File: config.mk
export PLATFORM = ihp-sg13g2
export DESIGN_NAME = clk_en_sched_flat
export DESIGN_NICKNAME = d
export VERILOG_FILES = /design/src/rtl/clk_en_sched_if.sv /design/src/rtl/clk_en_sched.sv /design/src/flat_wrapper.sv
export SDC_FILE = /design/constraint.sdc
export NUM_CORES = 1
export LEC_CHECK = 0
export ABC_AREA = 1
export ABC_CLOCK_PERIOD_IN_PS = 1500
export BUFFER_PORTS_ARGS = -buffer_cell sg13g2_buf_4
export CAP_MARGIN = 20
export CORE_AREA = 20 20 83 86
export DETAILED_ROUTE_END_ITERATION = 10
export DIE_AREA = 0 0 103 106
export PLACE_DENSITY = 0.61
export SLEW_MARGIN = 5
export SYNTH_ARGS = -nofsm -noshare
export SYNTH_HDL_FRONTEND = slang
export SYNTH_SLANG_ARGS = --single-unit
File: constraint.sdc
create_clock -name clk_32f -period 1.5 [get_ports clk_32f]
set_input_delay 0.15 -clock clk_32f [delete_from_list [all_inputs] [get_ports clk_32f]]
set_output_delay 0.15 -clock clk_32f [all_outputs]
set_load 0.02 [all_outputs]
File: src/rtl/clk_en_sched_if.sv
// Bundle of hold/resync controls and enable/status outputs of clk_en_sched.
// CLK_EN_SCHED_LEVEL_EN adds the 50% duty level-clock outputs.
interface clk_en_sched_if;
  logic       hold;
  logic       resync_req;
  logic       en_4f;
  logic       en_2f;
  logic       en_f;
  logic [4:0] phase;
  logic       clk_ok;
  logic       resync_ack;
  logic [1:0] state;
`ifdef CLK_EN_SCHED_LEVEL_EN
  logic       clk_4f_lvl;
  logic       clk_2f_lvl;
  logic       clk_f_lvl;

  modport slave (
    input  hold, resync_req,
    output en_4f, en_2f, en_f, phase, clk_ok, resync_ack, state,
    output clk_4f_lvl, clk_2f_lvl, clk_f_lvl
  );
  modport master (
    output hold, resync_req,
    input  en_4f, en_2f, en_f, phase, clk_ok, resync_ack, state,
    input  clk_4f_lvl, clk_2f_lvl, clk_f_lvl
  );
`else
  modport slave (
    input  hold, resync_req,
    output en_4f, en_2f, en_f, phase, clk_ok, resync_ack, state
  );
  modport master (
    output hold, resync_req,
    input  en_4f, en_2f, en_f, phase, clk_ok, resync_ack, state
  );
`endif
endinterface

File: src/rtl/clk_en_sched.sv
// Derives 4f/2f/f enable strobes from a 32f bit clock with warm-up and resync FSM.
// Optional level clocks via macro CLK_EN_SCHED_LEVEL_EN.
module clk_en_sched #(
  parameter int unsigned WARM_PERIODS = 4
) (
  input  logic           clk_32f,
  input  logic           reset,
  clk_en_sched_if.slave  bus
);

  typedef enum logic [1:0] {
    IDLE   = 2'd0,
    WARM   = 2'd1,
    RUN    = 2'd2,
    RESYNC = 2'd3
  } state_t;

  localparam logic [3:0] WARM_TARGET = 4'(WARM_PERIODS);

  state_t     state_reg, state_next;
  logic [4:0] phase_reg, phase_next;
  logic [3:0] warm_reg, warm_next;
  logic       clk_ok_reg, clk_ok_next;
  logic       ack_reg, ack_next;
  logic       resync_prev_reg;
  logic       counting;
  logic       resync_edge;
  logic [2:0] strobe;

  assign counting    = (state_reg == WARM) || (state_reg == RUN);
  assign resync_edge = bus.resync_req & ~resync_prev_reg;

  // strobe[gi] fires when the low gi+3 phase bits are all ones
  genvar gi;
  generate
    for (gi = 0; gi < 3; gi++) begin : g_strobe
      assign strobe[gi] = counting & ~bus.hold & (&phase_reg[gi+2:0]);
    end
  endgenerate

  always_ff @(posedge clk_32f) begin
    if (!reset) begin
      state_reg <= IDLE;
    end else begin
      state_reg <= state_next;
    end
  end

  always_ff @(posedge clk_32f) begin
    if (!reset) begin
      phase_reg       <= 5'd0;
      warm_reg        <= 4'd0;
      clk_ok_reg      <= 1'b0;
      ack_reg         <= 1'b0;
      resync_prev_reg <= 1'b0;
    end else begin
      phase_reg       <= phase_next;
      warm_reg        <= warm_next;
      clk_ok_reg      <= clk_ok_next;
      ack_reg         <= ack_next;
      resync_prev_reg <= bus.resync_req;
    end
  end

  always_comb begin
    state_next  = state_reg;
    phase_next  = phase_reg;
    warm_next   = warm_reg;
    clk_ok_next = clk_ok_reg;
    ack_next    = 1'b0;
    case (state_reg)
      IDLE: begin
        state_next = WARM;
      end
      WARM, RUN: begin
        // a resync edge wins over a coincident en_f, which then goes uncounted
        if (resync_edge) begin
          state_next  = RESYNC;
          phase_next  = 5'd0;
          warm_next   = 4'd0;
          clk_ok_next = 1'b0;
          ack_next    = 1'b1;
        end else begin
          if (!bus.hold) begin
            phase_next = phase_reg + 5'd1;
          end
          if ((state_reg == WARM) && strobe[2]) begin
            warm_next = warm_reg + 4'd1;
            if (warm_reg + 4'd1 == WARM_TARGET) begin
              state_next  = RUN;
              clk_ok_next = 1'b1;
            end
          end
        end
      end
      RESYNC: begin
        state_next = WARM;
        phase_next = 5'd0;
      end
      default: begin
        state_next = IDLE;
      end
    endcase
  end

  assign bus.en_4f      = strobe[0];
  assign bus.en_2f      = strobe[1];
  assign bus.en_f       = strobe[2];
  assign bus.phase      = phase_reg;
  assign bus.clk_ok     = clk_ok_reg;
  assign bus.resync_ack = ack_reg;
  assign bus.state      = state_reg;

`ifdef CLK_EN_SCHED_LEVEL_EN
  assign bus.clk_4f_lvl = phase_reg[2];
  assign bus.clk_2f_lvl = phase_reg[3];
  assign bus.clk_f_lvl  = phase_reg[4];
`else
`endif

endmodule

File: src/flat_wrapper.sv
// flat-port wrapper written by rule: the top's interface ports become plain ports
module clk_en_sched_flat 
#(
  parameter int unsigned WARM_PERIODS = 4
)
  (clk_32f, reset, bus_hold, bus_resync_req, bus_en_4f, bus_en_2f, bus_en_f, bus_phase, bus_clk_ok, bus_resync_ack, bus_state);
  clk_en_sched_if bus_i ();
  input  logic clk_32f;
  input  logic reset;
  input wire logic [$bits(bus_i.hold)-1:0] bus_hold;
  input wire logic [$bits(bus_i.resync_req)-1:0] bus_resync_req;
  output wire logic [$bits(bus_i.en_4f)-1:0] bus_en_4f;
  output wire logic [$bits(bus_i.en_2f)-1:0] bus_en_2f;
  output wire logic [$bits(bus_i.en_f)-1:0] bus_en_f;
  output wire logic [$bits(bus_i.phase)-1:0] bus_phase;
  output wire logic [$bits(bus_i.clk_ok)-1:0] bus_clk_ok;
  output wire logic [$bits(bus_i.resync_ack)-1:0] bus_resync_ack;
  output wire logic [$bits(bus_i.state)-1:0] bus_state;
  assign bus_i.hold = bus_hold;
  assign bus_i.resync_req = bus_resync_req;
  assign bus_en_4f = bus_i.en_4f;
  assign bus_en_2f = bus_i.en_2f;
  assign bus_en_f = bus_i.en_f;
  assign bus_phase = bus_i.phase;
  assign bus_clk_ok = bus_i.clk_ok;
  assign bus_resync_ack = bus_i.resync_ack;
  assign bus_state = bus_i.state;
  clk_en_sched #(.WARM_PERIODS(WARM_PERIODS)) u_core (.clk_32f(clk_32f), .reset(reset), .bus(bus_i));
endmodule
==> results.json, run 1 <==
{
  "status": "complete, no violations",
  "finalCritPeriodShare": 0.881,
  "rsz0062_at_grt": "no",
  "power_density_mw_per_mm2": 400,
  "insertion_delay_ns": 0.17,
  "setup_tns_ns": 0,
  "cts_resized": 0,
  "antenna_found_initial": 0,
  "post_dp_cell_area_mm2": 0.00166,
  "final_max_slew_viol_count": 0,
  "drv_cap": 0,
  "hold_viol": 0,
  "remaining_drc_errors": 0,
  "die_x_um": 103,
  "tap_cells": 0,
  "fanout_violations": 0,
  "drt_iter0_drc": 37,
  "grt_max_degree": 9,
  "hold_class": "input port to register",
  "path_class": "register to register",
  "cts_max_level": 1,
  "min_period_ns": 1.32,
  "cp.arrival_ns": 1.38,
  "synth_warnings": 1,
  "finalSetupViolCount": 0,
  "coreArea_mm2": 0.00377,
  "area_growth_syn_to_layout_pct": 25.8,
  "total_power_mw": 0.676,
  "largest_reg_flops": 5,
  "clockBufferDepth": 2,
  "cts_sinks": 14,
  "ant_nets": 0,
  "cts_root_buf": "buf_2",
  "drive_gt1_frac": 0.176,
  "antenna_cells": 0,
  "dp_hpwl_um": 1850,
  "wl_per_cell_um": 17.9,
  "clock_skew_ns": 0.000368,
  "ys_ff_latch": 14,
  "num_rows": 16,
  "overflow": 0,
  "drt_wl_total_um": 2240,
  "cts_tree": "built",
  "clkTransAtPathRegs_ns": 0.08,
  "required_ns": 1.56,
  "dieHeight_um": 106,
  "netlist_instances": 93,
  "cts_made_buffers": 3,
  "stdcell_area_mm2": 0.00169,
  "grt_pass1_vias": 682,
  "nNetsFinal": 131,
  "leakage_nw": 138,
  "fmax_ghz": 0.757,
  "gp_congestion": 0.522,
  "postCtsSetupBuffers": 0,
  "viasPerCell": 4.99,
  "avgSynthCellArea_um2": 14.5,
  "ir_drop_mv": 2.35,
  "vias": 624,
  "die_area_mm2": 0.0109,
  "critPathMaxFanout": 5,
  "cp-start-kind": "register",
  "grt.total_usage": 0.0323,
  "ys_seq_area_frac": 0.510,
  "slew_headroom": 0.890,
  "io_buffers": 15,
  "syn-cell-area_mm2": 0.00134,
  "end_kind": "register",
  "grt_pass1_wl_um": 3870,
  "dr.pass1.iters": 4,
  "holdBufCountCts": 0,
  "start_util": 0.356,
  "tightest_slew_ns": 0.275,
  "io_pins": 16,
  "yosysUniqueCellTypes": 20
}
-- cell usage after synthesis --
| cell | n | area share |
|---|---|---|
| inv_1 | 12 | 0.049 |
| xnor2_1 | 1 | 0.011 |
| nand4_1 | 1 | 0.0081 |
| nor2b_1 | 1 | 0.0067 |
| nand2b_1 | 3 | 0.020 |
| nor3_2 | 2 | 0.024 |
| nand2_1 | 10 | 0.054 |
| a21o_1 | 1 | 0.0094 |
| nor4_1 | 1 | 0.0081 |
| nand2_2 | 1 | 0.0081 |
| inv_2 | 1 | 0.0054 |
| xor2_1 | 1 | 0.011 |
| o21ai_1 | 6 | 0.040 |
| nor3_1 | 6 | 0.040 |
| nor2_1 | 17 | 0.092 |
| dfrbpq_1 | 14 | 0.51 |
| and3_1 | 1 | 0.0094 |
| a21oi_1 | 9 | 0.061 |
| tiehi | 1 | 0.0054 |
| nand3_1 | 4 | 0.027 |
-- power breakdown --
part           internal, mW  switching (mW)  total, mW
sequential            0.507         0.00460      0.511
combinational        0.0191          0.0327     0.0519
clock                0.0403          0.0718      0.112
total                 0.566           0.109      0.676
-- cell usage in the layout (no fill, tap or decap), types with 2 or more instances in the layout --
cell	n
nor2_1	17
buf_4	15
dfrbpq_1	14
tiehi	14
inv_1	12
nand2_1	10
a21oi_1	9
nor3_1	6
o21ai_1	6
nand3_1	4
nand2b_1	3
buf_2	3
nor3_2	2
-- metrics by stage --
stage	std cells	hold slack (ns)	setup slack [ns]	util
4_1_cts	125	0.106	0.166	0.448
5_1_grt	125	0.108	0.00639	0.448
3_3_place_gp	122	0.300	0.223	0.441
6_report	125	0.115	0.179	0.448
3_5_place_dp	122	0.303	0.194	0.441
2_1_floorplan	106	0.229	0.245	-
-- final timing paths --
| kind | start | to | slack, ns | cells past startpoint |
|---|---|---|---|---|
| max | u_core.bus.state[0] | u_core.warm_reg[3] | 0.18 | 7 |
| min | bus_resync_req | u_core.resync_prev_reg | 0.12 | 3 |
| max reg2reg | u_core.bus.state[0] | u_core.warm_reg[3] | 0.18 | 7 |
| min reg2reg | u_core.bus.clk_ok | u_core.bus.clk_ok | 0.32 | 2 |
-- cells by family after synthesis --
logic type,Yosys count,share of synthesized area
simple gates,47,0.298
compound gates,16,0.111
flops,14,0.510
buf+inv,13,0.0540
xor+xnor,2,0.0216
other cells,1,0.00540
-- worst max-delay path: stages (launching register included) --
cell      delay, ns
dfrbpq_1       0.25
xor2_1         0.23
nand3_1        0.17
nor3_2         0.12
nand3_1        0.17
o21ai_1        0.13
nand2_1        0.06
nor2_1         0.05
-- per-layer routing --
layer	routed length [um]	track usage	vias up
Metal1	-	-	364
Metal2	1140	0.0795	254
Metal3	1090	0.0533	6
Metal4	4	0	0
Metal5	0	0	-
-- cell type report --
cell class                      count  area (um2)
Tie cell                           14         102
Sequential cell                    14         686
Timing Repair Buffer               16         225
Clock buffer                        3        27.2
Inverter                           13        72.6
Fill cell                         235        2080
Multi-Input combinational cell     65         579
No activity file was read; power rests on OpenSTA's default activity.
==> inputs of run 2 (changes only) <==
--- a/config.mk
+++ b/config.mk
@@ -9,10 +9,10 @@
 export ABC_CLOCK_PERIOD_IN_PS = 1500
 export BUFFER_PORTS_ARGS = -buffer_cell sg13g2_buf_4
 export CAP_MARGIN = 20
-export CORE_AREA = 20 20 83 86
+export CORE_MARGIN = 20
+export CORE_UTILIZATION = 30
 export DETAILED_ROUTE_END_ITERATION = 10
-export DIE_AREA = 0 0 103 106
-export PLACE_DENSITY = 0.61
+export PLACE_DENSITY = 0.56
 export SLEW_MARGIN = 5
 export SYNTH_ARGS = -nofsm -noshare
 export SYNTH_HDL_FRONTEND = slang
==> results.json, run 2 (synthesis results as in run 1) <==
{
  "finalCritPeriodShare": 0.847,
  "status": "complete, no violations",
  "fillerInstances": 291,
  "antenna_found_initial": 0,
  "dr.pass1.iters": 4,
  "die_area_mm2": 0.0114,
  "vias": 617,
  "finalSetupViolCount": 0,
  "insertion_delay_ns": 0.17,
  "clkTransAtPathRegs_ns": 0.08,
  "min_from": "bus_resync_req",
  "coreArea_mm2": 0.00429,
  "holdBufCountCts": 0,
  "overflow": 0,
  "cts_sinks": 14,
  "cts_resized": 0,
  "worstRegToRegCells": 7,
  "cts_tree": "built",
  "remaining_drc_errors": 0,
  "cts_max_level": 1,
  "end_kind": "register",
  "crit_chain": "xor2_1 -> nand3_1 -> nor3_2 -> nand3_1 -> o21ai_1 -> nand2_1 -> nor2_1",
  "tightest_slew_ns": 0.265,
  "slew_headroom": 0.894,
  "clockBufferDepth": 2,
  "cp-start-kind": "register",
  "rsz0062_at_grt": "no",
  "min_to": "u_core.resync_prev_reg",
  "drv_cap": 0,
  "hold_class": "input port to register",
  "num_rows": 17,
  "gp_congestion": 0.474,
  "cpMaxStageDelayCell": "dfrbpq_1",
  "drt_iter0_drc": 36,
  "r2r_start": "u_core.bus.state[0]",
  "power_density_mw_per_mm2": 399,
  "grt.total_usage": 0.0295,
  "final_cell_mix": "17 x nor2_1, 15 x buf_4, 14 x dfrbpq_1, 14 x tiehi, 12 x inv_1",
  "clock_skew_ns": 0.00435,
  "crit_top_cell": "nand3_1",
  "min_period_ns": 1.27,
  "leakage_nw": 165,
  "setup_tns_ns": 0,
  "rrSetupSlack_ns": 0.23,
  "viasPerCell": 4.94,
  "io_pins": 16,
  "largest_reg_flops": 5,
  "cp.arrival_ns": 1.33,
  "area_growth_syn_to_layout_pct": 25.8,
  "ant_nets": 0,
  "die_x_um": 107,
  "path_class": "register to register",
  "antenna_cells": 0,
  "tap_cells": 0,
  "io_buffers": 15,
  "drive_gt1_frac": 0.176,
  "hold_viol": 0,
  "max_stage_delay_ns": 0.26,
  "layout_commonest_cell": "nor2_1",
  "drt_wl_total_um": 2280,
  "hold_depth": 3,
  "ir_drop_mv": 3.11,
  "r2r_end": "u_core.warm_reg[3]",
  "dp_hpwl_um": 1900,
  "start_util": 0.314,
  "final_max_slew_viol_count": 0,
  "postCtsSetupBuffers": 0,
  "total_power_mw": 0.674,
  "grt_pass1_wl_um": 3560,
  "dieHeight_um": 107,
  "grt_pass1_vias": 607,
  "fanout_violations": 0,
  "fmax_ghz": 0.787,
  "cts_made_buffers": 3,
  "grt_max_degree": 9,
  "critPathMaxFanout": 5,
  "nNetsFinal": 131,
  "required_ns": 1.56,
  "cts_root_buf": "buf_2",
  "wl_per_cell_um": 18.3
}
[run 2: cell counts in the layout (fill, tap and decap cells not counted)]
No cell type changed its count.
[run 2: per-layer routing]
layer | vias to the layer above | GRT usage | routed length [um]
Metal2 | 250 | 0.0696 | 1150
Metal4 | 0 | 0 | 10
Metal3 | 4 | 0.0506 | 1130
Metal5 | - | 0 | 0
Metal1 | 363 | - | -
[run 2: area by class of cell]
class / count / area, um2 / share of cell area
Sequential cell: 14 / 686 / 0.406
Multi-Input combinational cell: 65 / 579 / 0.342
Inverter: 13 / 72.6 / 0.0429
Tie cell: 14 / 102 / 0.0601
Clock buffer: 3 / 27.2 / 0.0161
Timing Repair Buffer: 16 / 225 / 0.133
[run 2: how the worst max path moves through the flow]
| stage | start | to | slack (ns) | depth (start not counted) |
|---|---|---|---|---|
| final | u_core.bus.state[0] | u_core.warm_reg[3] | 0.23 | 7 |
| after global placement | u_core.bus.state[0] | u_core.warm_reg[3] | 0.21 | 7 |
| after detailed placement | u_core.bus.state[0] | u_core.warm_reg[3] | 0.23 | 7 |
| after global routing | u_core.bus.state[0] | u_core.warm_reg[3] | 0.09 | 7 |
| after floorplan | u_core.bus.state[0] | u_core.warm_reg[3] | 0.25 | 7 |
| after CTS | u_core.bus.state[0] | u_core.warm_reg[3] | 0.20 | 7 |
[run 2: metrics by stage]
stage | instances | hold slack, ns | worst slack (ns) | utilization | area [um2]
global route | 125 | 0.106 | 0.0859 | 0.394 | 1690
global placement | 122 | 0.300 | 0.207 | 0.388 | 1660
CTS | 125 | 0.111 | 0.202 | 0.394 | 1690
floorplan | 106 | 0.229 | 0.245 | - | 1440
finish | 125 | 0.119 | 0.229 | 0.394 | 1690
detailed placement | 122 | 0.299 | 0.231 | 0.388 | 1660
[run 2: where the power goes]
part           internal [mW]  switching (mW)
clock                 0.0403          0.0707
combinational         0.0191          0.0323
sequential             0.507         0.00470
total                  0.567           0.108
[run 2: critical path: cells and delay by family (launching register included)]
kind             cells  cell delay, ns
AO/OA/AOI/OAI        1            0.13
XOR/XNOR             1            0.23
AND/OR/NAND/NOR      5            0.55
flip-flops           1            0.26
==> inputs of run 3 (changes only) <==
--- a/config.mk
+++ b/config.mk
@@ -6,7 +6,7 @@
 export NUM_CORES = 1
 export LEC_CHECK = 0
 export ABC_AREA = 1
-export ABC_CLOCK_PERIOD_IN_PS = 1500
+export ABC_CLOCK_PERIOD_IN_PS = 1200
 export BUFFER_PORTS_ARGS = -buffer_cell sg13g2_buf_4
 export CAP_MARGIN = 20
 export CORE_MARGIN = 20
==> constraint.sdc (replaced) <==
create_clock -name clk_32f -period 1.2 [get_ports clk_32f]
set_input_delay 0.12 -clock clk_32f [delete_from_list [all_inputs] [get_ports clk_32f]]
set_output_delay 0.12 -clock clk_32f [all_outputs]
set_load 0.02 [all_outputs]
==> results.json, run 3 (synthesis results as in run 1) <==
{
  "hold_viol": 0,
  "fmax_ghz": 0.871,
  "drv_cap": 0,
  "holdBufCountCts": 0,
  "post_dp_cell_area_mm2": 0.00170,
  "io_buffers": 15,
  "cp.arrival_ns": 1.20,
  "die_area_mm2": 0.0114,
  "final_max_slew_viol_count": 0,
  "fillerInstances": 282,
  "dp_hpwl_um": 1970,
  "coreArea_mm2": 0.00429,
  "crit_chain": "nand3_1 -> inv_2 -> nand3_1 -> nor3_2 -> nand3_1 -> nand2b_2 -> a21oi_2",
  "power_frac_comb": 0.087,
  "overflow": 0,
  "multiInputGateArea_um2": 610,
  "ir_drop_mv": 3.81,
  "dp.cells": 126,
  "cp-start-kind": "register",
  "grt_pass1_vias": 663,
  "drive_gt1_frac": 0.241,
  "nNetsFinal": 146,
  "power.net_switching_mw": 0.142,
  "finalCritPeriodShare": 0.956,
  "path_class": "register to register",
  "area_growth_syn_to_layout_pct": 37.4,
  "stdcell_area_mm2": 0.00185,
  "tightest_slew_ns": 0.283,
  "holdWs_ns": 0.0876,
  "drt_wl_total_um": 2470,
  "seq_area_um2": 695,
  "fanout_violations": 0,
  "hold_class": "input port to register",
  "rsz0062_at_grt": "yes",
  "p_int_mw": 0.725,
  "crit_top_cell": "nand3_1",
  "max_stage_delay_ns": 0.22,
  "drt_iter0_drc": 34,
  "required_ns": 1.25,
  "min_period_ns": 1.15,
  "clockBufferDepth": 2,
  "insertion_delay_ns": 0.18,
  "vias": 693,
  "start_util": 0.314,
  "grt_max_degree": 9,
  "antenna_found_initial": 0,
  "viasPerCell": 4.91,
  "cts_sinks": 14,
  "clock_skew_ns": 0.00551,
  "power_density_mw_per_mm2": 469,
  "largest_reg_flops": 5,
  "final_core_util": 0.431,
  "grt.total_usage": 0.0314,
  "setup_tns_ns": 0,
  "cts_tree": "built",
  "clkPwrFrac": 0.174,
  "io_pins": 16,
  "wl_per_cell_um": 17.5,
  "grt_pass1_wl_um": 3800,
  "final_cells": 141,
  "tap_cells": 0,
  "num_rows": 17,
  "die_x_um": 107,
  "remaining_drc_errors": 0,
  "cts_max_level": 1,
  "status": "complete, no violations",
  "layout_commonest_cell": "buf_1",
  "final_cell_mix": "17 x buf_1, 15 x nor2_1, 15 x buf_4",
  "ant_nets": 0,
  "slew_headroom": 0.887,
  "end_kind": "register",
  "gp_congestion": 0.474,
  "cts_root_buf": "buf_2",
  "leakage_nw": 158,
  "dr.pass1.iters": 4,
  "cts_made_buffers": 3,
  "cpMaxStageDelayCell": "dfrbpq_2",
  "finalSetupViolCount": 0,
  "dieHeight_um": 107,
  "clkTransAtPathRegs_ns": 0.07,
  "antenna_cells": 0,
  "power.share.sequential": 0.739,
  "critPathMaxFanout": 4,
  "switching_share": 0.164
}
## run 3: power by group through the flow
stage	clock, mW	combinational, mW	sequential, mW
floorplan	0	0.0347	0.659
global placement	0	0.0668	0.656
detailed placement	0	0.0673	0.656
CTS	0.165	0.0676	0.640
global route	0.179	0.0847	0.638
finish	0.151	0.0752	0.641
## run 3: area by class of cell
type,count,share of cell area
flip-flops and latches,14,0.376
multi-input cells,65,0.330
repair buffers,31,0.181
tie cells,14,0.0550
inverters,13,0.0393
clock buffers,4,0.0187
## run 3: timing repair
| item | CTS | global route |
|---|---|---|
| resized for setup | 0 | 7 |
| setup buffers | 1 | 10 |
| pin swaps | 2 | 5 |
| setup endpoints to repair | 2 | 7 |
## run 3: critical path: cells and delay by family (launching register included)
family,cells,cell delay (ns)
AOI/OAI and AO/OA,1,0.07
and+or+nand+nor,5,0.70
DFF,1,0.22
buffers and inverters,1,0.05
## run 3: through the flow
| stage | power [mW] | setup slack (ns) |
|---|---|---|
| floorplan | 0.694 | -0.0224 |
| global placement | 0.722 | 0.00430 |
| detailed placement | 0.723 | 0.0107 |
| CTS | 0.873 | 0.00102 |
| global route | 0.902 | -0.0628 |
| finish | 0.867 | 0.0524 |
## run 3: per-layer routing
metal   wire length, um  vias to the layer above  share of wire  track usage
Metal1                -                      393              -            -
Metal2             1300                      282           0.53       0.0796
Metal3             1090                       18           0.44       0.0496
Metal4               73                        0          0.030            0
Metal5                0                        -              0            0
## run 3: path summary, 6_finish.rpt
check | from | slack (ns) | depth (start not counted) | end
max | u_core.bus.phase[0] | 0.05 | 7 | u_core.bus.clk_ok
min | bus_resync_req | 0.09 | 3 | u_core.resync_prev_reg
max reg2reg | u_core.bus.phase[0] | 0.05 | 7 | u_core.bus.clk_ok
min reg2reg | u_core.warm_reg[1] | 0.32 | 2 | u_core.warm_reg[1]
